===== config.mk =====
export PLATFORM = ihp-sg13g2
export DESIGN_NAME = sid_env_sequencer
export DESIGN_NICKNAME = d
export VERILOG_FILES = /design/src/rtl/sid_env_pkg.sv /design/src/rtl/sid_env_step.sv /design/src/rtl/sid_env_sequencer.sv
export SDC_FILE = /design/constraint.sdc
export NUM_CORES = 1
export LEC_CHECK = 0
export BUFFER_PORTS_ARGS = -buffer_cell sg13g2_buf_2
export CAP_MARGIN = 40
export CORE_AREA = 18 18 136 197
export CTS_CLUSTER_DIAMETER = 50
export DETAILED_ROUTE_END_ITERATION = 6
export DIE_AREA = 0 0 154 215
export HOLD_SLACK_MARGIN = 0.02
export SYNTH_ARGS = -nofsm -noshare
export SYNTH_HDL_FRONTEND = slang
export SYNTH_SLANG_ARGS = --single-unit

===== constraint.sdc =====
create_clock -name clk -period 3.6 [get_ports clk]
set_clock_uncertainty 0.1 [all_clocks]
set_input_delay 0.36 -clock clk [delete_from_list [all_inputs] [get_ports clk]]
set_output_delay 0.36 -clock clk [all_outputs]
set_load 0.03 [all_outputs]

===== src/rtl/sid_env_pkg.sv =====
// Shared types and helpers for the time-multiplexed ADSR envelope sequencer.
package sid_env_pkg;

    localparam int unsigned RATE_BASE   = 9;
    localparam int unsigned ENV_W       = 4;
    localparam int unsigned RATE_W      = 4;
    localparam int unsigned PRESC_MAX_W = 32;
    localparam logic [ENV_W-1:0] ENV_MAX = 4'hF;

    typedef enum logic [1:0] {
        ST_IDLE    = 2'd0,
        ST_ATTACK  = 2'd1,
        ST_DECAY   = 2'd2,
        ST_RELEASE = 2'd3
    } env_state_e;

    // Tick when the low (rate+RATE_BASE) prescaler bits, clamped to its width, are all ones:
    // one step every 2^(rate+RATE_BASE) rounds.
    function automatic logic rate_tick(input logic [RATE_W-1:0]      rate,
                                       input logic [PRESC_MAX_W-1:0] presc,
                                       input int unsigned            presc_w);
        int unsigned            n;
        logic [PRESC_MAX_W-1:0] ones;
        n = 32'(rate) + RATE_BASE;
        if (n > presc_w) n = presc_w;
        ones = (n >= PRESC_MAX_W) ? '1 : (PRESC_MAX_W'(1) << n) - PRESC_MAX_W'(1);
        return (presc & ones) == ones;
    endfunction

endpackage


===== src/rtl/sid_env_step.sv =====
// Combinational ADSR step for the voice currently owning the shared datapath.
// Optional build macro SID_ENV_HARD_RESTART_EN: any rising gate restarts attack from level 0.
module sid_env_step
    import sid_env_pkg::*;
#(
    parameter int unsigned PRESCALE_W = 23
) (
    input  env_state_e             state,
    input  logic [ENV_W-1:0]       level,
    input  logic                   gate,
    input  logic                   last_gate,
    input  logic [RATE_W-1:0]      rate,
    input  logic [ENV_W-1:0]       sustain,
    input  logic [PRESCALE_W-1:0]  prescaler,
    output env_state_e             state_nxt_c,
    output logic [ENV_W-1:0]       level_nxt_c
);

    logic rise;
    logic tick;

    assign rise = gate & ~last_gate;
    assign tick = rate_tick(rate, PRESC_MAX_W'(prescaler), PRESCALE_W);

    // Next state / level with saturating 4-bit arithmetic.
    always_comb begin
        state_nxt_c = state;
        level_nxt_c = level;
`ifdef SID_ENV_HARD_RESTART_EN
        if (rise) begin
            state_nxt_c = ST_ATTACK;
            level_nxt_c = '0;
        end else
`endif
        case (state)
            ST_IDLE: begin
                level_nxt_c = '0;
                if (rise) state_nxt_c = ST_ATTACK;
            end
            ST_ATTACK: begin
                if (!gate)                 state_nxt_c = ST_RELEASE;
                else if (level == ENV_MAX) state_nxt_c = ST_DECAY;
                else if (tick)             level_nxt_c = level + ENV_W'(1);
            end
            ST_DECAY: begin
                if (!gate)                        state_nxt_c = ST_RELEASE;
                else if (level > sustain && tick) level_nxt_c = level - ENV_W'(1);
            end
            ST_RELEASE: begin
                if (rise)              state_nxt_c = ST_ATTACK;
                else if (level == '0)  state_nxt_c = ST_IDLE;
                else if (tick)         level_nxt_c = level - ENV_W'(1);
            end
            default: state_nxt_c = ST_IDLE;
        endcase
    end

endmodule


===== src/rtl/sid_env_sequencer.sv =====
// Round-robin envelope controller: one voice evaluated per clock through a shared step datapath.
// Optional build macro SID_ENV_HARD_RESTART_EN (handled in sid_env_step).
module sid_env_sequencer
    import sid_env_pkg::*;
#(
    parameter int unsigned NUM_VOICES = 3,
    parameter int unsigned PRESCALE_W = 23
) (
    input  logic                          clk,
    input  logic                          rst_n,
    input  logic [NUM_VOICES-1:0]         gate,
    input  logic [NUM_VOICES*ENV_W-1:0]   attack_rate,
    input  logic [NUM_VOICES*ENV_W-1:0]   decay_rate,
    input  logic [NUM_VOICES*ENV_W-1:0]   sustain_value,
    input  logic [NUM_VOICES*ENV_W-1:0]   release_rate,
    output logic [NUM_VOICES*ENV_W-1:0]   env_out,
    output logic                          upd_strobe,
    output logic [$clog2(NUM_VOICES)-1:0] upd_voice
);

    localparam int unsigned SLOT_W = $clog2(NUM_VOICES);
    localparam logic [SLOT_W-1:0] SLOT_LAST = SLOT_W'(NUM_VOICES - 1);

    logic [SLOT_W-1:0]     slot;
    logic [PRESCALE_W-1:0] prescaler;
    logic [NUM_VOICES-1:0] last_gate;
    env_state_e            state_q [NUM_VOICES];
    logic [ENV_W-1:0]      level_q [NUM_VOICES];

    logic [RATE_W-1:0] atk_n [NUM_VOICES];
    logic [RATE_W-1:0] dcy_n [NUM_VOICES];
    logic [RATE_W-1:0] rel_n [NUM_VOICES];
    logic [ENV_W-1:0]  sus_n [NUM_VOICES];

    env_state_e        cur_state;
    logic [ENV_W-1:0]  cur_level;
    logic [RATE_W-1:0] cur_rate;
    logic [ENV_W-1:0]  cur_sus;
    env_state_e        nxt_state;
    logic [ENV_W-1:0]  nxt_level;

    // Unpack register-file nibbles and expose the level registers.
    for (genvar v = 0; v < NUM_VOICES; v++) begin : g_voice
        assign atk_n[v] = attack_rate[v*ENV_W +: ENV_W];
        assign dcy_n[v] = decay_rate[v*ENV_W +: ENV_W];
        assign rel_n[v] = release_rate[v*ENV_W +: ENV_W];
        assign sus_n[v] = sustain_value[v*ENV_W +: ENV_W];
        assign env_out[v*ENV_W +: ENV_W] = level_q[v];
    end

    // Select the slot owner's context and the rate matching its phase.
    always_comb begin
        cur_state = state_q[slot];
        cur_level = level_q[slot];
        cur_sus   = sus_n[slot];
        cur_rate  = rel_n[slot];
        case (cur_state)
            ST_ATTACK: cur_rate = atk_n[slot];
            ST_DECAY:  cur_rate = dcy_n[slot];
            default:   cur_rate = rel_n[slot];
        endcase
    end

    sid_env_step #(
        .PRESCALE_W (PRESCALE_W)
    ) u_step (
        .state       (cur_state),
        .level       (cur_level),
        .gate        (gate[slot]),
        .last_gate   (last_gate[slot]),
        .rate        (cur_rate),
        .sustain     (cur_sus),
        .prescaler   (prescaler),
        .state_nxt_c (nxt_state),
        .level_nxt_c (nxt_level)
    );

    // Slot/prescaler advance and write-back of the evaluated voice.
    always_ff @(posedge clk or negedge rst_n) begin
        if (!rst_n) begin
            slot       <= '0;
            prescaler  <= '0;
            last_gate  <= '0;
            state_q    <= '{default: ST_IDLE};
            level_q    <= '{default: '0};
            upd_strobe <= 1'b0;
            upd_voice  <= '0;
        end else begin
            slot <= (slot == SLOT_LAST) ? '0 : slot + SLOT_W'(1);
            if (slot == SLOT_LAST) prescaler <= prescaler + PRESCALE_W'(1);
            state_q[slot]   <= nxt_state;
            level_q[slot]   <= nxt_level;
            last_gate[slot] <= gate[slot];
            upd_strobe      <= 1'b1;
            upd_voice       <= slot;
        end
    end

endmodule


# Yosys cells after proc, flatten, opt, wreduce, memory -nomap -nowiden
# Cells that the tools add are included.
# classes
add_sub_neg	6
magnitude_cmp	7
eq_ne	6
n_shift	1
mux	51
n_bitwise	4
reduce_logical	5
# ops
operator	n
4-bit 2-to-1 mux	19
32-bit 2-to-1 mux	2
4-bit binary-select mux with 2-bit select	5
23-bit by 32-bit bitwise AND with 32-bit output	1
32-bit equality test	1
32-bit by 6-bit greater-or-equal comparator with 1-bit output (second input constant)	1
32-bit by 5-bit > comparator with 1-bit output (second input constant)	1
1-bit by 32-bit left shift with 32-bit output (first input constant)	1
32-bit by 1-bit subtractor with 32-bit output (second input constant)	1
23-bit by 1-bit adder with 23-bit output (second input constant)	1
2-bit 2-to-1 mux	10
4-bit one-hot mux with 4 select lines	1
12-bit bitwise mux	1
4-bit demux with 2-bit select	1
2-bit one-hot mux with 4 select lines	1
4-bit one-hot mux with 2 select lines	1
6-bit bitwise mux	1
2-bit equality test (second input constant)	3
4-bit by 4-bit adder with 5-bit output (second input constant)	1
4-bit by 1-bit adder with 4-bit output (second input constant)	1
1-bit binary-select mux with 2-bit select	2
2-bit binary-select mux with 2-bit select	1
2-bit demux with 2-bit select	1
4-bit equality test (second input constant)	1
other kinds (17)	21
# word_totals
ff_bits	49
inputBits	53
elab_cells	91

# Depth between registers and ports, before layout
# Gate-level depths: netlist (run 1).
# depth
ltp_word	19
ltp_mapped	17

# By module
# From an unflattened synthesis (run 1), not the netlist that was laid out.
# hier_totals
cells_unflattened	355
hier_area_um2	5762.0
# modules_own_cells
mod	instances	cells_each	area_each_um2
sid_env_sequencer	1	236	4600.9
sid_env_step	1	119	1161.1

# Worst setup path after synthesis (run 1)
# OpenSTA, ideal clock, no wires.
# synth_path
kind	register to register
start	register slot[1]
end	register level_q, in the netlist env_out[10]
setup_ns	0.131
t_arrival_ns	2.111
required_ns	3.369
slack_ns	1.258
path_stages_with_launch	17
n_path_buf	6
cell_sequence	dfrbpq_1 -> buf_16 -> nor2b_2 -> buf_8 -> a22oi_1 -> buf_4 -> buf_16 -> mux2_1 -> mux2_1 -> buf_4 -> or4_1 -> a21o_1 -> a221oi_1 -> buf_2 -> mux2_1 -> a221oi_1 -> a22oi_1
# synth_via
elab_chain_cells	19
elab_cells_between_ends	60
classes_between	4 x add/sub; 5 x order compare; 5 x eq/ne; 1 x shift; 37 x mux; 4 x bitwise; 4 x reduce/logical
# synth_rtl
element	line_no	source
start: declaration	sid_env_sequencer.sv:24	logic [SLOT_W-1:0] slot;
start signal: assignment	sid_env_sequencer.sv:89	slot <= (slot == SLOT_LAST) ? '0 : slot + SLOT_W'(1);
2-bit inverter with 3-bit output (not written as such)	-	
2-bit binary-select mux with 2-bit select	sid_env_sequencer.sv:53	cur_state = state_q[slot];
2-bit 2-to-1 mux (not written as such) (2 in a row)	sid_env_sequencer.sv:53	
2-bit equality test or 2-bit by 1-bit equality test with 1-bit output (tied branches)	sid_env_step.sv:35, sid_env_sequencer.sv:57	
4-bit one-hot mux with 2 select lines	sid_env_sequencer.sv:57	case (cur_state)
4-bit by 4-bit adder with 5-bit output	sid_env_pkg.sv:24	n = 32'(rate) + RATE_BASE;
32-bit by 5-bit > comparator with 1-bit output	sid_env_pkg.sv:25	if (n > presc_w) n = presc_w;
32-bit 2-to-1 mux	sid_env_pkg.sv:25	
[... 2 more ...]	-	
32-bit 2-to-1 mux	sid_env_pkg.sv:26	ones = (n >= PRESC_MAX_W) ? '1 : (PRESC_MAX_W'(1) << n) - PRESC_MAX_W'(1);
23-bit by 32-bit bitwise AND with 32-bit output	sid_env_pkg.sv:27	return (presc & ones) == ones;
32-bit equality test	sid_env_pkg.sv:27	
4-bit 2-to-1 mux, or another cell as far along	sid_env_step.sv:52	else if (tick) level_nxt_c = level - ENV_W'(1);
4-bit 2-to-1 mux (on tied branches)	sid_env_step.sv:51, sid_env_step.sv:42, sid_env_step.sv:47	
4-bit 2-to-1 mux (on tied branches)	sid_env_step.sv:50, sid_env_step.sv:41, sid_env_step.sv:46	
4-bit one-hot mux with 4 select lines	sid_env_step.sv:35	case (state)
12-bit bitwise mux (*)	sid_env_sequencer.sv:92	level_q[slot] <= nxt_level;
end signal: indexed assignment	sid_env_sequencer.sv:92	
end: declaration	sid_env_sequencer.sv:28	logic [ENV_W-1:0] level_q [NUM_VOICES];
# Mark *: on every way between the ends. The rest lies on a longest branch, timed or not. The select of a mux whose other input is x is not followed.
# A chain may end at the register's enable or synchronous reset.

# Worst setup path in the final report (run 1)
# layout_path
start	register slot[1]
end	register level_q, in the netlist env_out[0]
# The elaborated chain is that of the path after synthesis.

==> impl_metrics.py, run 1 <==
metrics = {
    "detailed_routing": {
        "drt_wl_total_mm": 12.4,
        "drc_errors": 0,
        "firstDrtPassIters": 4,
        "vias": 2951,
        "wl_per_cell_microns": 27.1,
        "drt_iter0_markers": 202,
        "antenna_left": 0,
        "via_per_inst": 6.46,
    },
    "power": {
        "vdd_drop_max_uv": 3920,
        "powerDensity_nw_per_um2": 232,
        "leakage_nw": 915,
    },
    "global_routing": {
        "grt_pass1_vias": 2886,
        "grt_max_degree": 9,
        "grt_usage_pct": 5.09,
        "grt_overflow_total": 0,
        "antenna_found_initial": 0,
        "grt_pass1_wl_mm": 19.2,
    },
    "clocking": {
        "post-cts-setup-buffers": 0,
        "cts.htree.levels": 3,
        "cts_made_buffers": 9,
        "cts.repair.resized": 0,
        "ctsHoldBuffers": 0,
        "clk_latency_ps": 170,
        "clk_pin_slew_ps": 30,
        "cts_tree": "done",
        "clk_path_buf_depth": 2,
        "clock-sinks": 49,
        "cts_root_buf": "buf_8",
    },
    "finish": {
        "fin_nets": 505,
        "seqCellArea_sq_um": 2400,
        "fillers": 1375,
        "drive_above_1_share_pct": 18.2,
        "synthToLayoutAreaGrowth_pct": 11.0,
        "antennaDiodeCount": 0,
        "multi_input_area_sq_um": 3140,
        "utilization_pct": 32.2,
    },
    "synthesis": {
        "ys_ff_latch": 49,
        "synthDistinctLibCells": 37,
        "ys_warn_count": 1,
        "syn-num-nets": 432,
        "netlist_area_sq_um": 6060,
        "ys.flop_type": "dfrbpq_1",
        "syn_avg_cell_area_sq_um": 16.0,
        "netlist_instances": 379,
        "seq_area_frac_synth_pct": 39.6,
    },
    "floorplanning": {
        "num_tap_cells": 0,
        "rows": 47,
        "coreArea_sq_um": 20900,
        "die-area_sq_um": 33100,
        "initial_core_util_pct": 29.0,
        "die_w_microns": 154,
        "io_pins": 68,
        "die_y_microns": 215,
    },
    "critical_path": {
        "cp-startpoint": "slot[1]$_DFF_PN0_",
        "worstPathRequired_ps": 3550,
        "path_max_fanout": 8,
        "start_kind": "flop",
        "cp-end-kind": "flop",
        "crit_arrival_ps": 2910,
        "crit_type": "reg2reg",
        "reg2reg_from": "slot[1]$_DFF_PN0_",
    },
    "status": {
        "status": "complete, no violations",
    },
    "sta": {
        "rsz0062_at_grt": "no",
        "timing.final.hold_violations": 0,
        "slew_viol_final": 0,
        "finalWorstSetupSlack_ps": 634,
        "timing.fmax_mhz": 337,
        "hold_slack_ps": 178,
        "fin_crit_ps": 2970,
        "timing.final.crit_share_pct": 82.4,
        "worst_slew_pin_slew_ps": 431,
        "drv_fanout": 0,
        "slew-limit-headroom_pct": 82.8,
        "finalSetupTns_ps": 0,
        "setup_violations": 0,
    },
    "placed_design": {
        "dpl_worst_slack_ps": 644,
        "dp_hpwl_mm": 10.3,
        "gp_congestion": 0.526,
        "port_buffers": 67,
    },
    "flow_run": {
        "cap_viol_max_count": 0,
    },
    "hold_path": {
        "min_from": "prescaler[6]$_DFFE_PN0P_",
        "holdCritPathClass": "reg2reg",
    },
}
## kinds of logic (layout without fill, tap and decap cells)
logic type                Yosys count  count (layout)  synth area share [%]
and+or+nand+nor                   125             125                  18.8
AOI/OAI and AO/OA                  85              85                  14.6
buffers and inverters              54             132                  8.44
DFF                                49              49                  39.6
muxes                              42              42                  13.0
xor gates and xnor gates           23              23                  5.51
other                               1               1                 0.120
## sequential cells by signal, summed over array words and instances (netlist names)
register    cells
prescaler      23
env_out        12
state_q         6
last_gate       3
slot            2
upd_voice       2
upd_strobe      1
## per-layer routing
layer	wire length (microns)	global-route usage (%)
Metal2	7260	15.1
Metal3	4290	6.33
Metal4	820	0.154
Metal5	0	0
## where the power goes
part | switching [W] | total [W] | internal, W
logic | 0.000224 | 0.000404 | 0.000181
clock network | 0.000137 | 0.000328 | 0.000190
registers | 0.0000224 | 0.000831 | 0.000809
total | 0.000383 | 0.00156 | 0.00118
## cell usage in the layout (no fill, tap or decap), types with 5 or more instances in the layout
cell type	count
and2_1	7
mux2_1	39
nor2b_1	7
dfrbpq_1	49
a21o_1	5
xnor2_1	19
inv_1	27
buf_8	9
and4_1	5
nand2b_1	5
nand3_1	12
a22oi_1	40
nand2_1	28
a21oi_1	19
buf_1	27
buf_2	68
nand4_1	5
nor3_1	15
o21ai_1	17
nor2_1	22
## layout make-up
type / instances / area share, %
clock buffer: 9 / 3.15
clock inverter: 7 / 0.566
inverter: 21 / 1.73
multi-input combinational: 275 / 46.7
sequential: 49 / 35.7
tie: 1 / 0.108
timing repair buffer: 95 / 12.1
## critical path: stages, from the launching register on
cell and delay (ps):
dfrbpq_1 290, nor2b_2 240, a22oi_1 220, buf_2 190, mux2_1 150, mux2_2 110
buf_1 170, nand2_2 90, or4_1 170, a21o_1 140, a221oi_1 400, buf_1 220
a21oi_1 90, o21ai_1 180, a22oi_1 90
## metrics by stage
stage / instances / area [sq um] / total power (W)
floorplan: 379 / 6060 / 0.00118
detailed placement: 441 / 6480 / 0.00124
finish: 457 / 6730 / 0.00156
global placement: 441 / 6480 / 0.00123
CTS: 457 / 6730 / 0.00157
global route: 457 / 6730 / 0.00163
## cell usage after synthesis (all sizes together) (3+ instances only)
cell,instances,share of area (%)
dfrbpq,49,40
mux2,41,12
a22oi,40,7.2
buf,33,6.5
nand2,29,3.5
nor2,22,2.6
inv,21,1.9
a21oi,19,2.8
xnor2,19,4.6
o21ai,17,2.5
nor3,16,2.5
nand3,12,1.8
nor2b,8,1.3
and2,7,1.0
a21o,5,1.0
and4,5,1.2
nand2b,5,0.75
nand4,5,0.90
a221oi,4,0.96
or2,4,0.60
or4,4,0.96
xor2,4,0.96
and3,3,0.63
## path summary, 6_finish.rpt
check	to	slack [ps]	cells past startpoint
hold / removal	prescaler[6]$_DFFE_PN0P_	180	1
max in group asynchronous	prescaler[8]$_DFFE_PN0P_	2240	4
hold reg to reg	prescaler[6]$_DFFE_PN0P_	180	1
min in group asynchronous	env_out[2]$_DFFE_PN0P_	340	1
setup reg to reg	env_out[0]$_DFFE_PN0P_	630	14
setup / recovery	env_out[0]$_DFFE_PN0P_	630	14
Note: power is estimated with default switching activity, not from simulation.
==> run 2: changes to the inputs <==
Clock period 3.6 ns to 2.97 ns, I/O delays scaled along.
==> run 2 against run 1 <==
Via count is 4.2% higher. Largest power group unchanged. Sequential power up 22%. Utilization grew 0.22 points.
==> impl_metrics.py, run 2 (synthesis gave the netlist of run 1 again) <==
metrics = {
    "detailed_routing": {
        "routed-wl-metal3_mm": 4.46,
        "vias": 3076,
        "antenna_left": 0,
        "wl_metal2_mm": 7.45,
        "metal4WireLength_mm": 1.12,
        "via_per_inst": 6.64,
        "drt_wl_total_mm": 13.0,
        "drc_errors": 0,
        "wl_per_cell_microns": 28.1,
        "drt_iter0_markers": 183,
        "firstDrtPassIters": 5,
    },
    "finish": {
        "drive_above_1_share_pct": 18.1,
        "fillers": 1410,
        "largest_reg_flops": 23,
        "final_cell_mix": "buf_2, dfrbpq_1, a22oi_1",
        "synthToLayoutAreaGrowth_pct": 11.8,
        "final_common_cell": "buf_2",
        "antennaDiodeCount": 0,
        "fin_nets": 511,
        "regMostFlops": "prescaler",
    },
    "sta": {
        "setup_violations": 0,
        "timing.final.crit_share_pct": 92.7,
        "timing.final.hold_violations": 0,
        "rsz0062_at_grt": "no",
        "finalSetupTns_ps": 0,
        "slew_viol_final": 0,
        "worst_slew_pin_slew_ps": 406,
        "drv_fanout": 0,
        "hold_slack_ps": 177,
        "slew-limit-headroom_pct": 83.8,
        "timing.fmax_mhz": 363,
        "fin_crit_ps": 2750,
    },
    "clocking": {
        "clk_path_buf_depth": 2,
        "clk_latency_ps": 170,
        "cts_root_buf": "buf_8",
        "clock-sinks": 49,
        "cts_made_buffers": 9,
        "cts.htree.levels": 3,
        "clk_pin_slew_ps": 30,
        "cts_tree": "done",
    },
    "global_routing": {
        "grt_overflow_total": 0,
        "grt_usage_pct": 5.35,
        "grt_max_degree": 9,
        "grt_pass1_wl_mm": 20.0,
        "antenna_found_initial": 0,
        "grt_pass1_vias": 3006,
    },
    "floorplanning": {
        "io_pins": 68,
        "coreArea_sq_um": 20900,
        "die_y_microns": 215,
        "die_w_microns": 154,
        "rows": 47,
        "num_tap_cells": 0,
        "initial_core_util_pct": 29.0,
        "die-area_sq_um": 33100,
    },
    "critical_path": {
        "reg2reg_from": "slot[0]$_DFF_PN0_",
        "worst-r2r-setup-slack_ps": 220,
        "start_kind": "flop",
        "path_max_fanout": 8,
        "cp-end-kind": "flop",
        "cp-startpoint": "slot[0]$_DFF_PN0_",
        "r2r_end": "env_out[2]$_DFFE_PN0P_",
        "worstPathRequired_ps": 2910,
        "crit_type": "reg2reg",
        "worstSetupEndpoint": "env_out[2]$_DFFE_PN0P_",
        "crit_arrival_ps": 2700,
        "ff2ff_path_depth": 14,
    },
    "placed_design": {
        "port_buffers": 67,
        "gp_congestion": 0.524,
        "dp_hpwl_mm": 10.8,
    },
    "hold_path": {
        "holdCritPathClass": "reg2reg",
    },
    "flow_run": {
        "cap_viol_max_count": 0,
    },
    "power": {
        "powerDensity_nw_per_um2": 282,
        "leakage_nw": 909,
        "vdd_drop_max_uv": 3560,
    },
    "status": {
        "status": "complete, no violations",
    },
}
==> run 2: layer usage <==
metal / GRT usage, % / up-vias / part of all wire, %
Metal5: 0 / - / 0
Metal4: 0.491 / 0 / 8.6
Metal3: 6.55 / 150 / 34
Metal2: 15.6 / 1381 / 57
Metal1: - / 1545 / -
==> run 2: worst min path at each step <==
stage	startpoint	to	depth (start not counted)
finish	prescaler[12]$_DFFE_PN0P_	prescaler[12]$_DFFE_PN0P_	1
global route	slot[0]$_DFF_PN0_	upd_voice[0]$_DFF_PN0_	0
CTS	prescaler[12]$_DFFE_PN0P_	prescaler[12]$_DFFE_PN0P_	1
detailed placement	prescaler[12]$_DFFE_PN0P_	prescaler[12]$_DFFE_PN0P_	1
global placement	slot[0]$_DFF_PN0_	upd_voice[0]$_DFF_PN0_	0
floorplan	slot[0]$_DFF_PN0_	upd_voice[0]$_DFF_PN0_	0
==> run 2: final cells by class <==
| cell class | instances | area [sq um] | area share [%] |
|---|---|---|---|
| multi-input cells | 275 | 3140 | 46.4 |
| flip-flops and latches | 49 | 2400 | 35.4 |
| repair buffers | 101 | 858 | 12.7 |
| clock buffers | 9 | 212 | 3.13 |
| inverters | 21 | 116 | 1.71 |
| clock inverters | 7 | 38.1 | 0.562 |
| tie cells | 1 | 7.26 | 0.107 |
==> run 2: power breakdown <==
part | internal [W] | switching (W) | total [W]
Clock | 0.000230 | 0.000169 | 0.000400
Sequential | 0.000980 | 0.0000294 | 0.00101
Combinational | 0.000222 | 0.000281 | 0.000503
Total | 0.00143 | 0.000479 | 0.00191
==> run 2: critical path: stages, from the launching register on <==
cell	delay, ps
dfrbpq_1	240
buf_2	150
buf_1	200
mux2_1	210
a22oi_1	110
mux2_1	130
mux2_1	120
buf_1	140
and2_1	140
a21oi_1	110
or4_1	210
a221oi_1	200
nand4_1	180
a221oi_1	280
a22oi_1	100
==> run 2: through the flow <==
stage	cells	cell area, sq um	setup slack [ps]	utilization (%)	power, W
5_1_grt	463	6770	14.9	32.4	0.00200
4_1_cts	463	6770	175	32.4	0.00192
2_1_floorplan	379	6060	628	-	0.00143
3_3_place_gp	447	6520	317	31.2	0.00151
3_5_place_dp	447	6520	208	31.2	0.00152
6_report	463	6770	216	32.4	0.00191
==> run 2: repair_timing <==
action,CTS,global route
endpoints found under the setup margin,0,5
resized for setup,0,1
hold buffers,0,0
setup buffers,0,0
==> run 3: changes to the inputs <==
Settings changed: ABC_AREA set to 1, CORE_AREA 18 18 136 197 to 18 18 132 191, DIE_AREA 0 0 154 215 to 0 0 150 209.
==> run 3 against run 2 <==
Critical path depth grew 8. Synthesized cell count up 14%. Critical endpoint is now env_out[0]$_DFFE_PN0P_. Hold slack barely moved. Largest cell class unchanged. Largest power group unchanged. Setup slack better by 170 ps. Power decreased by 0.80%. Flip-flop and latch count is the same.
==> impl_metrics.py, run 3 <==
metrics = {
    "status": {
        "status": "complete, no violations",
    },
    "detailed_routing": {
        "vias": 3109,
        "drc_errors": 0,
        "drt_wl_total_mm": 13.1,
        "routed-wl-metal3_mm": 5.22,
        "antenna_left": 0,
        "firstDrtPassIters": 4,
        "wl_metal2_mm": 7.26,
        "drt_iter0_markers": 157,
        "via_per_inst": 5.89,
        "metal4WireLength_microns": 597,
        "wl_per_cell_microns": 24.8,
    },
    "global_routing": {
        "grt_pass1_wl_mm": 20.5,
        "grt_usage_pct": 5.80,
        "grt_max_degree": 9,
        "grt_pass1_vias": 3000,
        "grt_overflow_total": 0,
        "antenna_found_initial": 0,
    },
    "clocking": {
        "post-cts-setup-buffers": 0,
        "cts_tree": "done",
        "clock-sinks": 49,
        "clk_path_buf_depth": 2,
        "cts.htree.levels": 3,
        "ctsHoldBuffers": 0,
        "clk_latency_ps": 180,
        "cts_made_buffers": 9,
        "cts.repair.resized": 0,
        "clk_pin_slew_ps": 30,
        "cts_root_buf": "buf_8",
    },
    "hold_path": {
        "holdCritPathClass": "reg2reg",
    },
    "finish": {
        "synthToLayoutAreaGrowth_pct": 16.1,
        "largest_reg_flops": 23,
        "utilization_pct": 34.3,
        "drive_above_1_share_pct": 18.4,
        "final_common_cell": "nand2_1",
        "regMostFlops": "prescaler",
        "final_cell_mix": "nand2_1, buf_2, dfrbpq_1",
        "antennaDiodeCount": 0,
        "fin_nets": 576,
    },
    "placed_design": {
        "gp_congestion": 0.541,
        "dp_hpwl_mm": 10.8,
        "port_buffers": 67,
    },
    "sta": {
        "rsz0062_at_grt": "no",
        "slew_viol_final": 0,
        "timing.fmax_mhz": 387,
        "worst_slew_pin_slew_ps": 432,
        "finalSetupTns_ps": 0,
        "drv_fanout": 0,
        "setup_violations": 0,
        "slew-limit-headroom_pct": 82.8,
        "timing.final.crit_share_pct": 87.1,
        "fin_crit_ps": 2590,
        "timing.final.hold_violations": 0,
    },
    "floorplanning": {
        "coreArea_sq_um": 19400,
        "die_w_microns": 150,
        "io_pins": 68,
        "initial_core_util_pct": 29.5,
        "num_tap_cells": 0,
        "rows": 45,
        "die_y_microns": 209,
        "die-area_sq_um": 31400,
    },
    "synthesis": {
        "ys.flop_type": "dfrbpq_1",
        "synthDistinctLibCells": 27,
        "seq_area_frac_synth_pct": 42.1,
        "ys_ff_latch": 49,
        "synth_most_common_cell": "nand2_1",
        "yosys.area.top_type": "dfrbpq_1",
        "synth_top_area_share_pct": 42.1,
        "synthTopCellsByCount": "nand2_1, dfrbpq_1, nand3_1",
        "syn_avg_cell_area_sq_um": 13.2,
        "netlist_area_sq_um": 5710,
        "syn-num-nets": 485,
        "ys_warn_count": 1,
        "yosys-top-cells-area": "dfrbpq_1, nand2_1, nand3_1",
        "netlist_instances": 432,
    },
    "critical_path": {
        "start_kind": "flop",
        "crit_path_top_delay_cell": "dfrbpq_1",
        "cp_top_family": "simple AND/OR/NAND/NOR gates",
        "cp-end-kind": "flop",
        "path_cells": "inv_1 > nor2_2 > buf_1 > nand2_1 > nand3_1 > nor2b_1 > nor2_2 > nand2_2 > nand4_1 > nand2_1 > nand2_1 > nand2_1 > nand2_2 > a21oi_1 > nand2_1 > nor2b_2 > xnor2_1 > nor2_1 > nor2_1 > nand2_1 > nand2_1 > nand2_1",
        "crit_arrival_ps": 2550,
        "worstPathRequired_ps": 2930,
        "slowest_delay_ps": 250,
        "crit_top_cell": "nand2_1",
        "crit_type": "reg2reg",
        "path_max_fanout": 7,
        "crit_buf_inv": 2,
    },
    "power": {
        "leakage_nw": 816,
        "vdd_drop_max_uv": 3150,
        "power_w": 0.00190,
        "powerDensity_nw_per_um2": 286,
    },
    "flow_run": {
        "cap_viol_max_count": 0,
    },
}
run 3: final timing paths:
check,slack [ps],cells past startpoint,startpoint,end
min,180,1,prescaler[22]$_DFFE_PN0P_,prescaler[22]$_DFFE_PN0P_
max in group asynchronous,1780,4,rst_n,env_out[1]$_DFFE_PN0P_
min in group asynchronous,250,1,rst_n,prescaler[13]$_DFFE_PN0P_
min reg2reg,180,1,prescaler[22]$_DFFE_PN0P_,prescaler[22]$_DFFE_PN0P_
max reg2reg,380,22,slot[0]$_DFF_PN0_,env_out[0]$_DFFE_PN0P_
max,380,22,slot[0]$_DFF_PN0_,env_out[0]$_DFFE_PN0P_
run 3: cells by family (layout without fill, tap and decap cells):
family	after synthesis	in the layout	share of synthesized area [%]
buffers and inverters	47	143	5.47
flip-flops	49	49	42.1
AO/OA/AOI/OAI	43	43	7.56
AND/OR/NAND/NOR	269	269	38.6
multiplexers	6	6	1.91
other	1	1	0.127
XOR/XNOR	17	17	4.32
run 3: layer usage:
metal / vias up / track usage [%] / part of all wire, %
Metal3: 97 / 8.12 / 40
Metal1: 1617 / - / -
Metal4: 0 / 0 / 4.6
Metal2: 1395 / 15.8 / 55
Metal5: - / 0 / 0
run 3: layout make-up:
cell class	instances	area (sq um)
Inverter	36	201
Fill cell	1303	12700
Clock inverter	7	38.1
Tie cell	1	7.26
Timing Repair Buffer	91	782
Clock buffer	9	212
Sequential cell	49	2400
Multi-Input combinational cell	335	2990
run 3: power breakdown:
group	total [W]	internal, W	switching (W)
Clock	0.000405	0.000230	0.000175
Combinational	0.000471	0.000167	0.000304
Sequential	0.00102	0.000983	0.0000382
run 3: worst reg2reg max path, delay by kind of cell (launching register included):
kind,cells,stage delay (ps)
flip-flops,1,250
AND/OR/NAND/NOR,18,1670
AO/OA/AOI/OAI,1,80
XOR/XNOR,1,120
buffers and inverters,2,280
run 3: metrics by stage:
step | worst slack [ps] | cells | area [sq um] | hold WS, ps
after detailed placement | 415 | 512 | 6380 | 174
after CTS | 394 | 528 | 6630 | 184
after floorplan | 950 | 432 | 5710 | 157
after global placement | 481 | 512 | 6380 | 170
final | 384 | 528 | 6630 | 177
after global routing | 25.5 | 528 | 6630 | 194
